File: src/rtl/spi_bridge_pkg.sv
// Shared types and helpers for the SPI-to-register-bus bridge.
// Mode constants are {CPOL, CPHA}.
package spi_bridge_pkg;

  typedef enum logic [1:0] {
    IDLE,
    HDR,
    WDATA,
    RDATA
  } state_e;

  localparam logic [1:0] MODE0 = 2'b00;
  localparam logic [1:0] MODE1 = 2'b01;
  localparam logic [1:0] MODE2 = 2'b10;
  localparam logic [1:0] MODE3 = 2'b11;

  // Data is captured on the rising sclk edge exactly when CPOL == CPHA.
  function automatic logic sample_on_rise(
    input logic cpol,
    input logic cpha
  );
    return cpol == cpha;
  endfunction

endpackage

File: src/rtl/spi_pin_sync.sv
// Synchronises the asynchronous SPI pins into clk and derives
// sclk rise/fall and cs_n fall events.
module spi_pin_sync #(
  parameter int SYNC_STAGES = 2,
  parameter bit SCLK_IDLE   = 1'b0
) (
  input  logic clk,
  input  logic rst,
  input  logic sclk,
  input  logic cs_n,
  input  logic mosi,
  output logic sclk_rise,
  output logic sclk_fall,
  output logic cs_n_s,
  output logic cs_fall,
  output logic mosi_s
);

  logic [SYNC_STAGES-1:0] sclk_q, sclk_d;
  logic [SYNC_STAGES-1:0] cs_q, cs_d;
  logic [SYNC_STAGES-1:0] mosi_q, mosi_d;
  logic sclk_prev_q, sclk_prev_d;
  logic cs_prev_q, cs_prev_d;
  logic sclk_s;

  always_comb begin
    sclk_d      = {sclk_q[SYNC_STAGES-2:0], sclk};
    cs_d        = {cs_q[SYNC_STAGES-2:0], cs_n};
    mosi_d      = {mosi_q[SYNC_STAGES-2:0], mosi};
    sclk_prev_d = sclk_q[SYNC_STAGES-1];
    cs_prev_d   = cs_q[SYNC_STAGES-1];
  end

  // cs_n resets low so a frame already in flight never looks armed.
  always_ff @(posedge clk or posedge rst) begin
    if (rst) begin
      sclk_q      <= {SYNC_STAGES{SCLK_IDLE}};
      cs_q        <= '0;
      mosi_q      <= '0;
      sclk_prev_q <= SCLK_IDLE;
      cs_prev_q   <= 1'b0;
    end else begin
      sclk_q      <= sclk_d;
      cs_q        <= cs_d;
      mosi_q      <= mosi_d;
      sclk_prev_q <= sclk_prev_d;
      cs_prev_q   <= cs_prev_d;
    end
  end

  assign sclk_s    = sclk_q[SYNC_STAGES-1];
  assign sclk_rise = sclk_s & ~sclk_prev_q;
  assign sclk_fall = ~sclk_s & sclk_prev_q;
  assign cs_n_s    = cs_q[SYNC_STAGES-1];
  assign cs_fall   = ~cs_n_s & cs_prev_q;
  assign mosi_s    = mosi_q[SYNC_STAGES-1];

endmodule

File: src/rtl/spi_reg_bridge.sv
// SPI slave to single-cycle register bus bridge with burst
// auto-increment, all four SPI modes and parametrised widths.
module spi_reg_bridge
  import spi_bridge_pkg::*;
#(
  parameter int DATA_W      = 8,
  parameter int ADDR_W      = 7,
  parameter int CPOL        = 0,
  parameter int CPHA        = 0,
  parameter int SYNC_STAGES = 2
) (
  input  logic              clk,
  input  logic              rst,
  input  logic              sclk,
  input  logic              cs_n,
  input  logic              mosi,
  output logic              miso,
  output logic              miso_oe,
  output logic [ADDR_W-1:0] reg_addr,
  output logic [DATA_W-1:0] reg_wdata,
  output logic              reg_we,
  output logic              reg_re,
  input  logic [DATA_W-1:0] reg_rdata,
  output logic              frame_abort
);

  localparam int HDR_W = ADDR_W + 1;
  localparam int SR_W  = (HDR_W > DATA_W) ? HDR_W : DATA_W;
  localparam int CNT_W = $clog2(SR_W + 1);
  localparam logic [CNT_W-1:0] HDR_LAST  = CNT_W'(HDR_W - 1);
  localparam logic [CNT_W-1:0] WORD_LAST = CNT_W'(DATA_W - 1);
  localparam bit SMP_RISE =
    sample_on_rise(CPOL != 0, CPHA != 0);

  logic sclk_rise, sclk_fall, cs_n_s, cs_fall, mosi_s;
  logic smp, shf;

  state_e            state_q, state_d;
  logic [CNT_W-1:0]  cnt_q, cnt_d;
  logic [SR_W-1:0]   sr_q, sr_d;
  logic [DATA_W-1:0] tx_q, tx_d;
  logic [ADDR_W-1:0] addr_q, addr_d;
  logic [DATA_W-1:0] wdata_q, wdata_d;
  logic miso_q, miso_d;
  logic we_q, we_d;
  logic re_q, re_d;
  logic ld_q, ld_d;
  logic abort_q, abort_d;
  logic armed_q, armed_d;

  spi_pin_sync #(
    .SYNC_STAGES(SYNC_STAGES),
    .SCLK_IDLE  (CPOL != 0)
  ) u_sync (
    .clk      (clk),
    .rst      (rst),
    .sclk     (sclk),
    .cs_n     (cs_n),
    .mosi     (mosi),
    .sclk_rise(sclk_rise),
    .sclk_fall(sclk_fall),
    .cs_n_s   (cs_n_s),
    .cs_fall  (cs_fall),
    .mosi_s   (mosi_s)
  );

  assign smp = SMP_RISE ? sclk_rise : sclk_fall;
  assign shf = SMP_RISE ? sclk_fall : sclk_rise;

  always_comb begin
    state_d = state_q;
    cnt_d   = cnt_q;
    sr_d    = sr_q;
    tx_d    = tx_q;
    addr_d  = addr_q;
    wdata_d = wdata_q;
    miso_d  = miso_q;
    we_d    = 1'b0;
    re_d    = 1'b0;
    ld_d    = 1'b0;
    abort_d = 1'b0;
    armed_d = armed_q | cs_n_s;
    if (we_q) addr_d = addr_q + 1'b1;
    if (cs_n_s) begin
      if (state_q != IDLE && cnt_q != '0)
        abort_d = 1'b1;
      state_d = IDLE;
      cnt_d   = '0;
    end else begin
      unique case (state_q)
        IDLE: begin
          if (cs_fall && armed_q) begin
            state_d = HDR;
            cnt_d   = '0;
          end
        end
        HDR: begin
          if (smp) begin
            sr_d  = SR_W'({sr_q, mosi_s});
            cnt_d = cnt_q + 1'b1;
            if (cnt_q == HDR_LAST) begin
              cnt_d  = '0;
              addr_d = sr_d[HDR_W-1:1];
              if (sr_d[0]) begin
                state_d = WDATA;
              end else begin
                state_d = RDATA;
                re_d    = 1'b1;
              end
            end
          end
        end
        WDATA: begin
          if (smp) begin
            sr_d  = SR_W'({sr_q, mosi_s});
            cnt_d = cnt_q + 1'b1;
            if (cnt_q == WORD_LAST) begin
              cnt_d   = '0;
              wdata_d = sr_d[DATA_W-1:0];
              we_d    = 1'b1;
            end
          end
        end
        RDATA: begin
          ld_d = re_q;
          // CPHA=0 owns the line from the load, so the shift
          // edge closing a word must not advance the next one.
          if (ld_q) begin
            if (CPHA == 0) begin
              miso_d = reg_rdata[DATA_W-1];
              tx_d   = reg_rdata << 1;
            end else begin
              tx_d = reg_rdata;
            end
          end else if (shf && (CPHA != 0 || cnt_q != '0)) begin
            miso_d = tx_q[DATA_W-1];
            tx_d   = tx_q << 1;
          end
          if (smp) begin
            cnt_d = cnt_q + 1'b1;
            if (cnt_q == WORD_LAST) begin
              cnt_d  = '0;
              addr_d = addr_q + 1'b1;
              re_d   = 1'b1;
            end
          end
        end
        default: state_d = IDLE;
      endcase
    end
    if (state_d != RDATA) miso_d = 1'b0;
  end

  always_ff @(posedge clk or posedge rst) begin
    if (rst) begin
      state_q <= IDLE;
      cnt_q   <= '0;
      sr_q    <= '0;
      tx_q    <= '0;
      addr_q  <= '0;
      wdata_q <= '0;
      miso_q  <= 1'b0;
      we_q    <= 1'b0;
      re_q    <= 1'b0;
      ld_q    <= 1'b0;
      abort_q <= 1'b0;
      armed_q <= 1'b0;
    end else begin
      state_q <= state_d;
      cnt_q   <= cnt_d;
      sr_q    <= sr_d;
      tx_q    <= tx_d;
      addr_q  <= addr_d;
      wdata_q <= wdata_d;
      miso_q  <= miso_d;
      we_q    <= we_d;
      re_q    <= re_d;
      ld_q    <= ld_d;
      abort_q <= abort_d;
      armed_q <= armed_d;
    end
  end

  assign miso        = miso_q;
  assign miso_oe     = (state_q == RDATA);
  assign reg_addr    = addr_q;
  assign reg_wdata   = wdata_q;
  assign reg_we      = we_q;
  assign reg_re      = re_q;
  assign frame_abort = abort_q;

endmodule

File: config.mk
export PLATFORM = asap7
export DESIGN_NAME = spi_reg_bridge
export DESIGN_NICKNAME = d
export VERILOG_FILES = /design/src/rtl/spi_bridge_pkg.sv /design/src/rtl/spi_pin_sync.sv /design/src/rtl/spi_reg_bridge.sv
export SDC_FILE = /design/constraint.sdc
export NUM_CORES = 1
export LEC_CHECK = 0
export BUFFER_PORTS_ARGS = -buffer_cell BUFx2_ASAP7_75t_R
export CAP_MARGIN = 10
export CELL_PAD_IN_SITES_DETAIL_PLACEMENT = 2
export CELL_PAD_IN_SITES_GLOBAL_PLACEMENT = 2
export CORE_MARGIN = 1
export CORE_UTILIZATION = 35
export CORNER = TC
export DETAILED_ROUTE_END_ITERATION = 8
export GPL_TIMING_DRIVEN = 0
export HOLD_SLACK_MARGIN = 15.0
export MAX_ROUTING_LAYER = M5
export PLACE_DENSITY_LB_ADDON = 0.25
export SLEW_MARGIN = 5
export SYNTH_ARGS = -nofsm -noshare
export SYNTH_HDL_FRONTEND = slang
export SYNTH_SLANG_ARGS = --single-unit
File: constraint.sdc
# times in ps, capacitances in fF
create_clock -name clk -period 616 [get_ports clk]
set_input_delay 0 -clock clk [delete_from_list [all_inputs] [get_ports clk]]
set_output_delay 0 -clock clk [all_outputs]
set_load 10 [all_outputs]
File: asap7_excerpts/config.mk
# From asap7/config.mk (excerpt)
# A value set with ?= is a default, which the design's own settings replace.
export DONT_USE_CELLS          = *x1p*_ASAP7* *xp*_ASAP7*
export DONT_USE_CELLS          += SDF* ICG*
export IO_PLACER_H             ?= M4
export IO_PLACER_V             ?= M5
export MIN_ROUTING_LAYER       ?= M2
export MIN_CLK_ROUTING_LAYER   ?= M4
export MAX_ROUTING_LAYER       ?= M7
File: asap7_excerpts/tech.lef
# From asap7/lef/asap7_tech_1x_201209.lef (excerpt)
LAYER M2
  TYPE ROUTING ;
  DIRECTION HORIZONTAL ;
  WIDTH 0.018 ;
  PITCH 0.045 0.036 ;
END M2
LAYER M3
  TYPE ROUTING ;
  DIRECTION VERTICAL ;
  PITCH 0.036 ;
  WIDTH 0.018 ;
END M3
LAYER M4
  TYPE ROUTING ;
  DIRECTION HORIZONTAL ;
  PITCH 0.048 ;
  WIDTH 0.024 ;
END M4
LAYER M5
  TYPE ROUTING ;
  DIRECTION VERTICAL ;
  PITCH 0.048 ;
  WIDTH 0.024 ;
END M5
LAYER M6
  TYPE ROUTING ;
  DIRECTION HORIZONTAL ;
  PITCH 0.064 ;
  WIDTH 0.032 ;
END M6
LAYER M7
  TYPE ROUTING ;
  DIRECTION VERTICAL ;
  PITCH 0.064 ;
  WIDTH 0.032 ;
  TYPE ROUTING ;
  DIRECTION VERTICAL ;
END M7
# From asap7/lef/asap7sc7p5t_28_R_1x_220121a.lef (excerpt)
SITE asap7sc7p5t
  CLASS CORE ;
  SIZE 0.054 BY 0.270 ;
END asap7sc7p5t
File: asap7_excerpts/setRC.tcl
# From asap7/setRC.tcl (excerpt)
# Resistance in kohm and capacitance in fF, per um of wire. Final timing uses extracted values instead.
set_layer_rc -layer M2 -resistance 4.62311E-02 -capacitance 1.84542E-01
set_layer_rc -layer M3 -resistance 3.63251E-02 -capacitance 1.53955E-01
set_layer_rc -layer M4 -resistance 2.03083E-02 -capacitance 1.89434E-01
set_layer_rc -layer M5 -resistance 1.93005E-02 -capacitance 1.71593E-01
set_layer_rc -layer M6 -resistance 1.18619E-02 -capacitance 1.76146E-01
set_layer_rc -layer M7 -resistance 1.25311E-02 -capacitance 1.47030E-01
set_wire_rc -signal -resistance 3.23151E-02 -capacitance 1.73323E-01
set_wire_rc -clock -resistance 5.13971E-02 -capacitance 1.44549E-01
File: asap7_excerpts/cells.lib
/* Excerpt of the cell library that the flow read, with its values unchanged. It holds, for a
   selection of cell families, the type with the most instances after synthesis. It also covers part
   of the worst setup path after layout. Some of that path's arcs have their delay table, with only
   the index points near the path's slews and loads. Where several tables fit an arc's edges, the
   slowest sets its delay; tables that set no delay on this path are left out. Further tables are
   examples, with their first few index points only. All files have the units and conditions of the
   first. Other cells, attributes and tables are omitted. */
/* asap7/lib/NLDM/asap7sc7p5t_INVBUF_RVT_TT_nldm_220122.lib.gz */
library (asap7sc7p5t_INVBUF_RVT_TT_nldm_211120) {
  delay_model : table_lookup;
  capacitive_load_unit (1,ff);
  leakage_power_unit : "1pW";
  time_unit : "1ps";
  voltage_unit : "1V";
  nom_temperature : 25;
  nom_voltage : 0.7;
  operating_conditions (PVT_0P7V_25C) {
    process : 1;
    temperature : 25;
    voltage : 0.7;
  }
  lu_table_template (delay_template_7x7_x1) {
    variable_1 : input_net_transition;
    variable_2 : total_output_net_capacitance;
  }
  cell (BUFx6f_ASAP7_75t_R) {
    area : 0.1458;
    pin (Y) {
      direction : output;
      function : "A";
      max_capacitance : 184.32;
      timing () {
        related_pin : "A";
        timing_sense : positive_unate;
        timing_type : combinational;
        cell_fall (delay_template_7x7_x1) {
          index_1 ("10, 20, 40");
          index_2 ("5.76, 11.52");
          values ( \
            "19.9362, 23.7036", \
            "23.4789, 27.2467", \
            "29.6023, 33.501" \
          );
        }
      }
    }
    pin (A) {
      direction : input;
      capacitance : 1.20287;
    }
  }
  cell (INVx1_ASAP7_75t_R) {
    area : 0.04374;
    leakage_power () {
      value : 51.1588;
    }
    pin (Y) {
      direction : output;
      function : "!A";
      max_capacitance : 46.08;
    }
    pin (A) {
      direction : input;
      capacitance : 0.619928;
    }
  }
}
/* asap7/lib/NLDM/asap7sc7p5t_OA_RVT_TT_nldm_211120.lib.gz */
library (asap7sc7p5t_OA_RVT_TT_nldm_211120) {
  lu_table_template (delay_template_7x7_x1) {
    variable_1 : input_net_transition;
    variable_2 : total_output_net_capacitance;
  }
  cell (OA21x2_ASAP7_75t_R) {
    area : 0.10206;
    pin (Y) {
      direction : output;
      function : "(A1 * B) + (A2 * B)";
      max_capacitance : 92.16;
      timing () {
        related_pin : "B";
        timing_sense : positive_unate;
        timing_type : combinational;
        when : "(A1 * !A2)";
        cell_rise (delay_template_7x7_x1) {
          index_1 ("20, 40");
          index_2 ("1.44, 2.88");
          values ( \
            "25.2324, 28.9025", \
            "29.2952, 33.0099" \
          );
        }
      }
    }
    pin (A1) {
      direction : input;
      capacitance : 0.554684;
    }
    pin (A2) {
      direction : input;
      capacitance : 0.584891;
    }
    pin (B) {
      direction : input;
      capacitance : 0.572654;
    }
  }
}
/* asap7/lib/NLDM/asap7sc7p5t_SEQ_RVT_TT_nldm_220123.lib */
library (asap7sc7p5t_SEQ_RVT_TT_nldm_220123) {
  lu_table_template (delay_template_7x7) {
    variable_1 : input_net_transition;
    variable_2 : total_output_net_capacitance;
  }
  power_lut_template (passive_power_template_7x1) {
    variable_1 : input_transition_time;
  }
  cell (DFFASRHQNx1_ASAP7_75t_R) {
    area : 0.37908;
    leakage_power () {
      value : 288.555;
    }
    pin (QN) {
      direction : output;
      function : "IQN";
      max_capacitance : 46.08;
      timing () {
        related_pin : "CLK";
        timing_sense : non_unate;
        timing_type : rising_edge;
        cell_rise (delay_template_7x7) {
          index_1 ("40, 80, 160");
          index_2 ("2.88, 5.76, 11.52");
          values ( \
            "75.668, 89.7751, 114.05", \
            "83.5705, 97.6775, 121.97", \
            "94.3048, 108.414, 132.658" \
          );
        }
      }
    }
    pin (CLK) {
      direction : input;
      capacitance : 0.462899;
      internal_power () {
        when : "(!D * !RESETN * !SETN * !QN)";
        rise_power (passive_power_template_7x1) {
          index_1 ("5, 10, 20");
          values ( \
            "0.267014, 0.264108, 0.259228" \
          );
        }
      }
    }
    pin (D) {
      direction : input;
      capacitance : 0.561679;
    }
    pin (RESETN) {
      direction : input;
      capacitance : 0.73979;
    }
    pin (SETN) {
      direction : input;
      capacitance : 1.07945;
    }
    ff (IQN,IQNN) {
      clear : "!SETN";
      clocked_on : "CLK";
      next_state : "!D";
      preset : "!RESETN";
    }
  }
}
/* asap7/lib/NLDM/asap7sc7p5t_SIMPLE_RVT_TT_nldm_211120.lib.gz */
library (asap7sc7p5t_SIMPLE_RVT_TT_nldm_211120) {
  lu_table_template (delay_template_7x7_x1) {
    variable_1 : input_net_transition;
    variable_2 : total_output_net_capacitance;
  }
  cell (AND5x2_ASAP7_75t_R) {
    area : 0.2916;
    pin (Y) {
      direction : output;
      function : "(A * B * C * D * E)";
      max_capacitance : 368.64;
      timing () {
        related_pin : "E";
        timing_sense : positive_unate;
        timing_type : combinational;
        cell_fall (delay_template_7x7_x1) {
          index_1 ("20, 40");
          index_2 ("5.76, 11.52, 23.04");
          values ( \
            "41.3884, 51.5663, 70.8358", \
            "49.0581, 59.3141, 78.5742" \
          );
        }
      }
    }
    pin (A) {
      direction : input;
      capacitance : 0.997415;
    }
    pin (B) {
      direction : input;
      capacitance : 0.948971;
    }
    pin (C) {
      direction : input;
      capacitance : 0.977818;
    }
    pin (D) {
      direction : input;
      capacitance : 0.947618;
    }
    pin (E) {
      direction : input;
      capacitance : 0.934934;
    }
  }
  cell (NAND2x1_ASAP7_75t_R) {
    area : 0.08748;
    leakage_power () {
      value : 91.2355;
    }
    pin (Y) {
      direction : output;
      function : "(!A) + (!B)";
      max_capacitance : 46.08;
      timing () {
        related_pin : "B";
        timing_sense : negative_unate;
        timing_type : combinational;
        cell_rise (delay_template_7x7_x1) {
          index_1 ("10, 20");
          index_2 ("0.72, 1.44");
          values ( \
            "10.162, 13.1686", \
            "13.3084, 16.7799" \
          );
        }
      }
    }
    pin (A) {
      direction : input;
      capacitance : 0.990183;
    }
    pin (B) {
      direction : input;
      capacitance : 0.990331;
    }
  }
  cell (NOR2x1_ASAP7_75t_R) {
    area : 0.08748;
    pin (Y) {
      direction : output;
      function : "(!A * !B)";
      max_capacitance : 46.08;
      timing () {
        related_pin : "A";
        timing_sense : negative_unate;
        timing_type : combinational;
        cell_fall (delay_template_7x7_x1) {
          index_1 ("40, 80");
          index_2 ("1.44, 2.88");
          values ( \
            "21.9899, 28.065", \
            "29.4085, 37.7984" \
          );
        }
      }
    }
    pin (A) {
      direction : input;
      capacitance : 1.00136;
    }
    pin (B) {
      direction : input;
      capacitance : 1.01718;
    }
  }
}
-- Use of the excerpt's cells after synthesis
- cells by type (cell type ; number ; total area (um^2)):
    DFFASRHQNx1 ; 49 ; 18.575
    INVx1 ; 36 ; 1.575
    NAND2x1 ; 31 ; 2.712
    OA21x2 ; 25 ; 2.552
    NOR2x1 ; 5 ; 0.437
    BUFx6f ; 2 ; 0.292
    AND5x2 ; 1 ; 0.292
    other types (29) ; 98 ; 10.308
    all cells ; 247 ; 36.742

-- Cell delays on the worst setup path of the routed design
With extracted wires. A load is pins plus wire; the timer also models wire resistance, so a delay can differ from the table's value at that load.
- path kind: reg-to-reg
- launch clock arrival: 58.3 ps
- arcs (cell type ; timing arc ; edges ; wire delay to the input (ps) ; slew at the input (ps) ; output load (fF) ; cell delay (ps)):
    DFFASRHQNx1 ; CLK->QN ; rise->rise ; 0.0 ; 46.4 ; 4.29 ; 83.6
    NOR2x1 ; A->Y ; rise->fall ; 0.5 ; 53.2 ; 1.74 ; 25.8
    AND5x2 ; E->Y ; fall->fall ; 0.1 ; 26.5 ; 7.66 ; 46.1
    NAND2x1 ; A->Y ; fall->rise ; 1.8 ; 34.7 ; 1.98 ; 26.0
    INVx2 ; A->Y ; rise->fall ; 0.1 ; 28.9 ; 6.71 ; 22.1
    BUFx6f ; A->Y ; fall->fall ; 0.5 ; 29.2 ; 8.16 ; 27.0
    NAND2x1 ; B->Y ; fall->rise ; 2.6 ; 17.5 ; 0.80 ; 12.9
    OA21x2 ; B->Y ; rise->rise ; 0.1 ; 22.4 ; 0.74 ; 23.9
- arrival time: 331.5 ps
- required time: 661.2 ps
- slack: 329.7 ps

==> impl_metrics.ini <==
[setup_path]
crit_fanout = 10
crit_required_ps = 661
cp-end-kind = register
worst-setup-path-type = register to register
arrival_ps = 331
critPathLaunchType = register

[routing]
drt-pass1-iter-count = 4
viasPerCell = 5.700
vias = 2605
drtIter0Drc = 51
drc = 0
wl_um = 779
avgRoutedWirePerCell_um = 1.705
final_antenna_net_count = 0

[hold_path]
hold_class = input port to register

[global_route]
overflow = 0
grt_max_degree = 26
grt_pass1_wl_um = 1312
grt_use_total_pct = 8.900
grt_pass1_vias = 2745

[timing]
final_hold_viol_count = 0
rsz0062_at_grt = false
fmax_mhz = 3493
fin_crit_sh_pct = 46.47
finClkSkew_ps = 6.589
worstMarginPinSlew_ps = 107.0
timing.slew.headroom_pct = 66.57
period_needed_ps = 286.3
report.final.slew_viol_count = 0
finalSetupViolCount = 0
final.setup.tns_ps = 0

[yosys]
yosysSeqAreaShare_pct = 50.56
synth_area_per_cell_um2 = 0.1488
synth_ff_type = DFFASRHQNx1
yosys.area.top_type_share_pct = 50.56
synthTopCellsByArea = DFFASRHQNx1 51%, NAND2x1 7.4%, OA21x2 6.9%, INVx1 4.3%, AO21x1 3.8%
netlist_area_um2 = 36.74
synthCells = 247
synth_cell_types = 36
yosys_warnings = 1
ys_ff_latch = 49
synth-async-reset-ratio_pct = 100.0
yosys.area.top_type = DFFASRHQNx1

[pwr]
ir_worst_vdd_uv = 1065
p_total_w = 0.0001484
leakagePower_nw = 37.52
pwr_density_cell_mw_per_mm2 = 3105

[clock_tree]
cts_tree = built
htreeDepth = 2
insertion_delay_ps = 60
numCtsBuffers = 5
cts_sinks = 49
cts-root-buf = BUFx2
worst_setup_hold_path_clk_slew_ps = 47
ctsResizeCount = 0
cts_max_path_buffers = 2

[floorplan]
fp-row-count = 37
pin_count = 33
fp.coreArea_um2 = 102.0
die_area_um2 = 149.9
initial_core_util_pct = 36.04
die_h_um = 12.25
die_w_um = 12.25

[layout]
fin_nets = 395
n_antenna_cell = 0
fin_util_pct = 46.88
final_cell_mix = 87 x BUFx2, 49 x DFFASRHQNx1, 49 x TIEHIx1
layout_commonest_cell = BUFx2
area_growth_pct = 30.08
drive_above_1_share_pct = 39.69

[placement]
io_buffers = 32
place.gp.congestion = 0.5488
place_hpwl_um = 533.7

[run_status]
status = finished, final reports clean

[flow_run]
drv_cap = 0
[sequential cells by signal, summed over array words and instances (netlist names), 4 cells and up]
signal	flops
reg_addr	7
tx_q	7
sr_q	7
cnt_q	4
reg_wdata	8
[timing repair]
| action | in CTS | in global routing |
|---|---|---|
| setup buffers | 0 | 0 |
| hold buffers | 46 | 1 |
| endpoints found under the hold margin | 60 | 1 |
[synthesized netlist by cell type (2+ instances only)]
cell,instances
AND2x2,6
AND3x1,12
AND4x1,3
AO21x1,16
AO21x2,2
AOI21x1,11
BUFx2,3
BUFx3,2
BUFx6f,2
DFFASRHQNx1,49
INVx1,36
INVx2,3
NAND2x1,31
NOR2x1,5
OA211x2,5
OA21x2,25
OAI21x1,5
OR2x2,4
OR3x1,6
XNOR2x1,3
XNOR2x2,3
[worst paths after layout]
check / from / slack, ps / cells past startpoint / end
worst min register to register: u_sync.mosi_q[0]$_DFF_PP0_ / 41 / 1 / u_sync.mosi_q[1]$_DFF_PP0_
worst max-delay path: cnt_q[0]$_DFFE_PP0P_ / 330 / 7 / reg_wdata[1]$_DFFE_PP0P_
worst min-delay path: reg_rdata[1] / 22 / 6 / tx_q[2]$_DFFE_PP0P_
max in group asynchronous: rst / 532 / 7 / reg_wdata[5]$_DFFE_PP0P_
worst max register to register: cnt_q[0]$_DFFE_PP0P_ / 330 / 7 / reg_wdata[1]$_DFFE_PP0P_
min in group asynchronous: rst / 24 / 7 / cnt_q[0]$_DFFE_PP0P_
[worst max-delay path: stages, from the launching register on]
cell         delay [ps]
DFFASRHQNx1          84
NOR2x1               26
AND5x2               46
NAND2x1              26
INVx2                22
BUFx6f               27
NAND2x1              13
OA21x2               24
[per-stage QoR]
step	hold WS, ps	cells	instance area, um2	worst slack [ps]
after floorplan	-10.38	295	38.84	360.1
after global placement	5.379	401	43.33	337.8
after detailed placement	5.488	402	43.67	337.2
after CTS	16.74	456	47.72	328.4
after global routing	17.55	457	47.79	313.4
final	21.90	457	47.79	329.7
[per-layer routing]
layer  wire length (um)  vias to the layer above  global-route usage, %
M1                    -                     1023                      -
M2                  319                     1474                  14.94
M3                  401                       83                  14.17
M4                   37                       25                  2.192
M5                   20                        0                  1.990
M6                    0                        0                      -
M7                    0                        -                      -
[where the power goes]
part / switching (W) / internal (W) / leakage (nW)
registers: 0.00000837 / 0.0000685 / 7.59
logic: 0.0000122 / 0.0000120 / 29.2
clock network: 0.0000321 / 0.0000153 / 0.759
[final cells by class]
type,instances,area (um2)
Buffer,8,0.8019
Clock buffer,6,0.5395
Clock inverter,2,0.1604
Fill cell,692,54.16
Inverter,39,1.764
Multi-Input combinational cell,150,15.57
Sequential cell,49,18.57
Tap cell,74,2.158
Tie cell,49,2.143
Timing Repair Buffer,80,6.080
[cells by family after synthesis]
family	synth area share [%]
other	0.1190
xor gates and xnor gates	3.175
AOI/OAI and AO/OA	20.24
buffers and inverters	6.944
and+or+nand+nor	18.97
DFF	50.56
(Power assumes the default switching activity.)
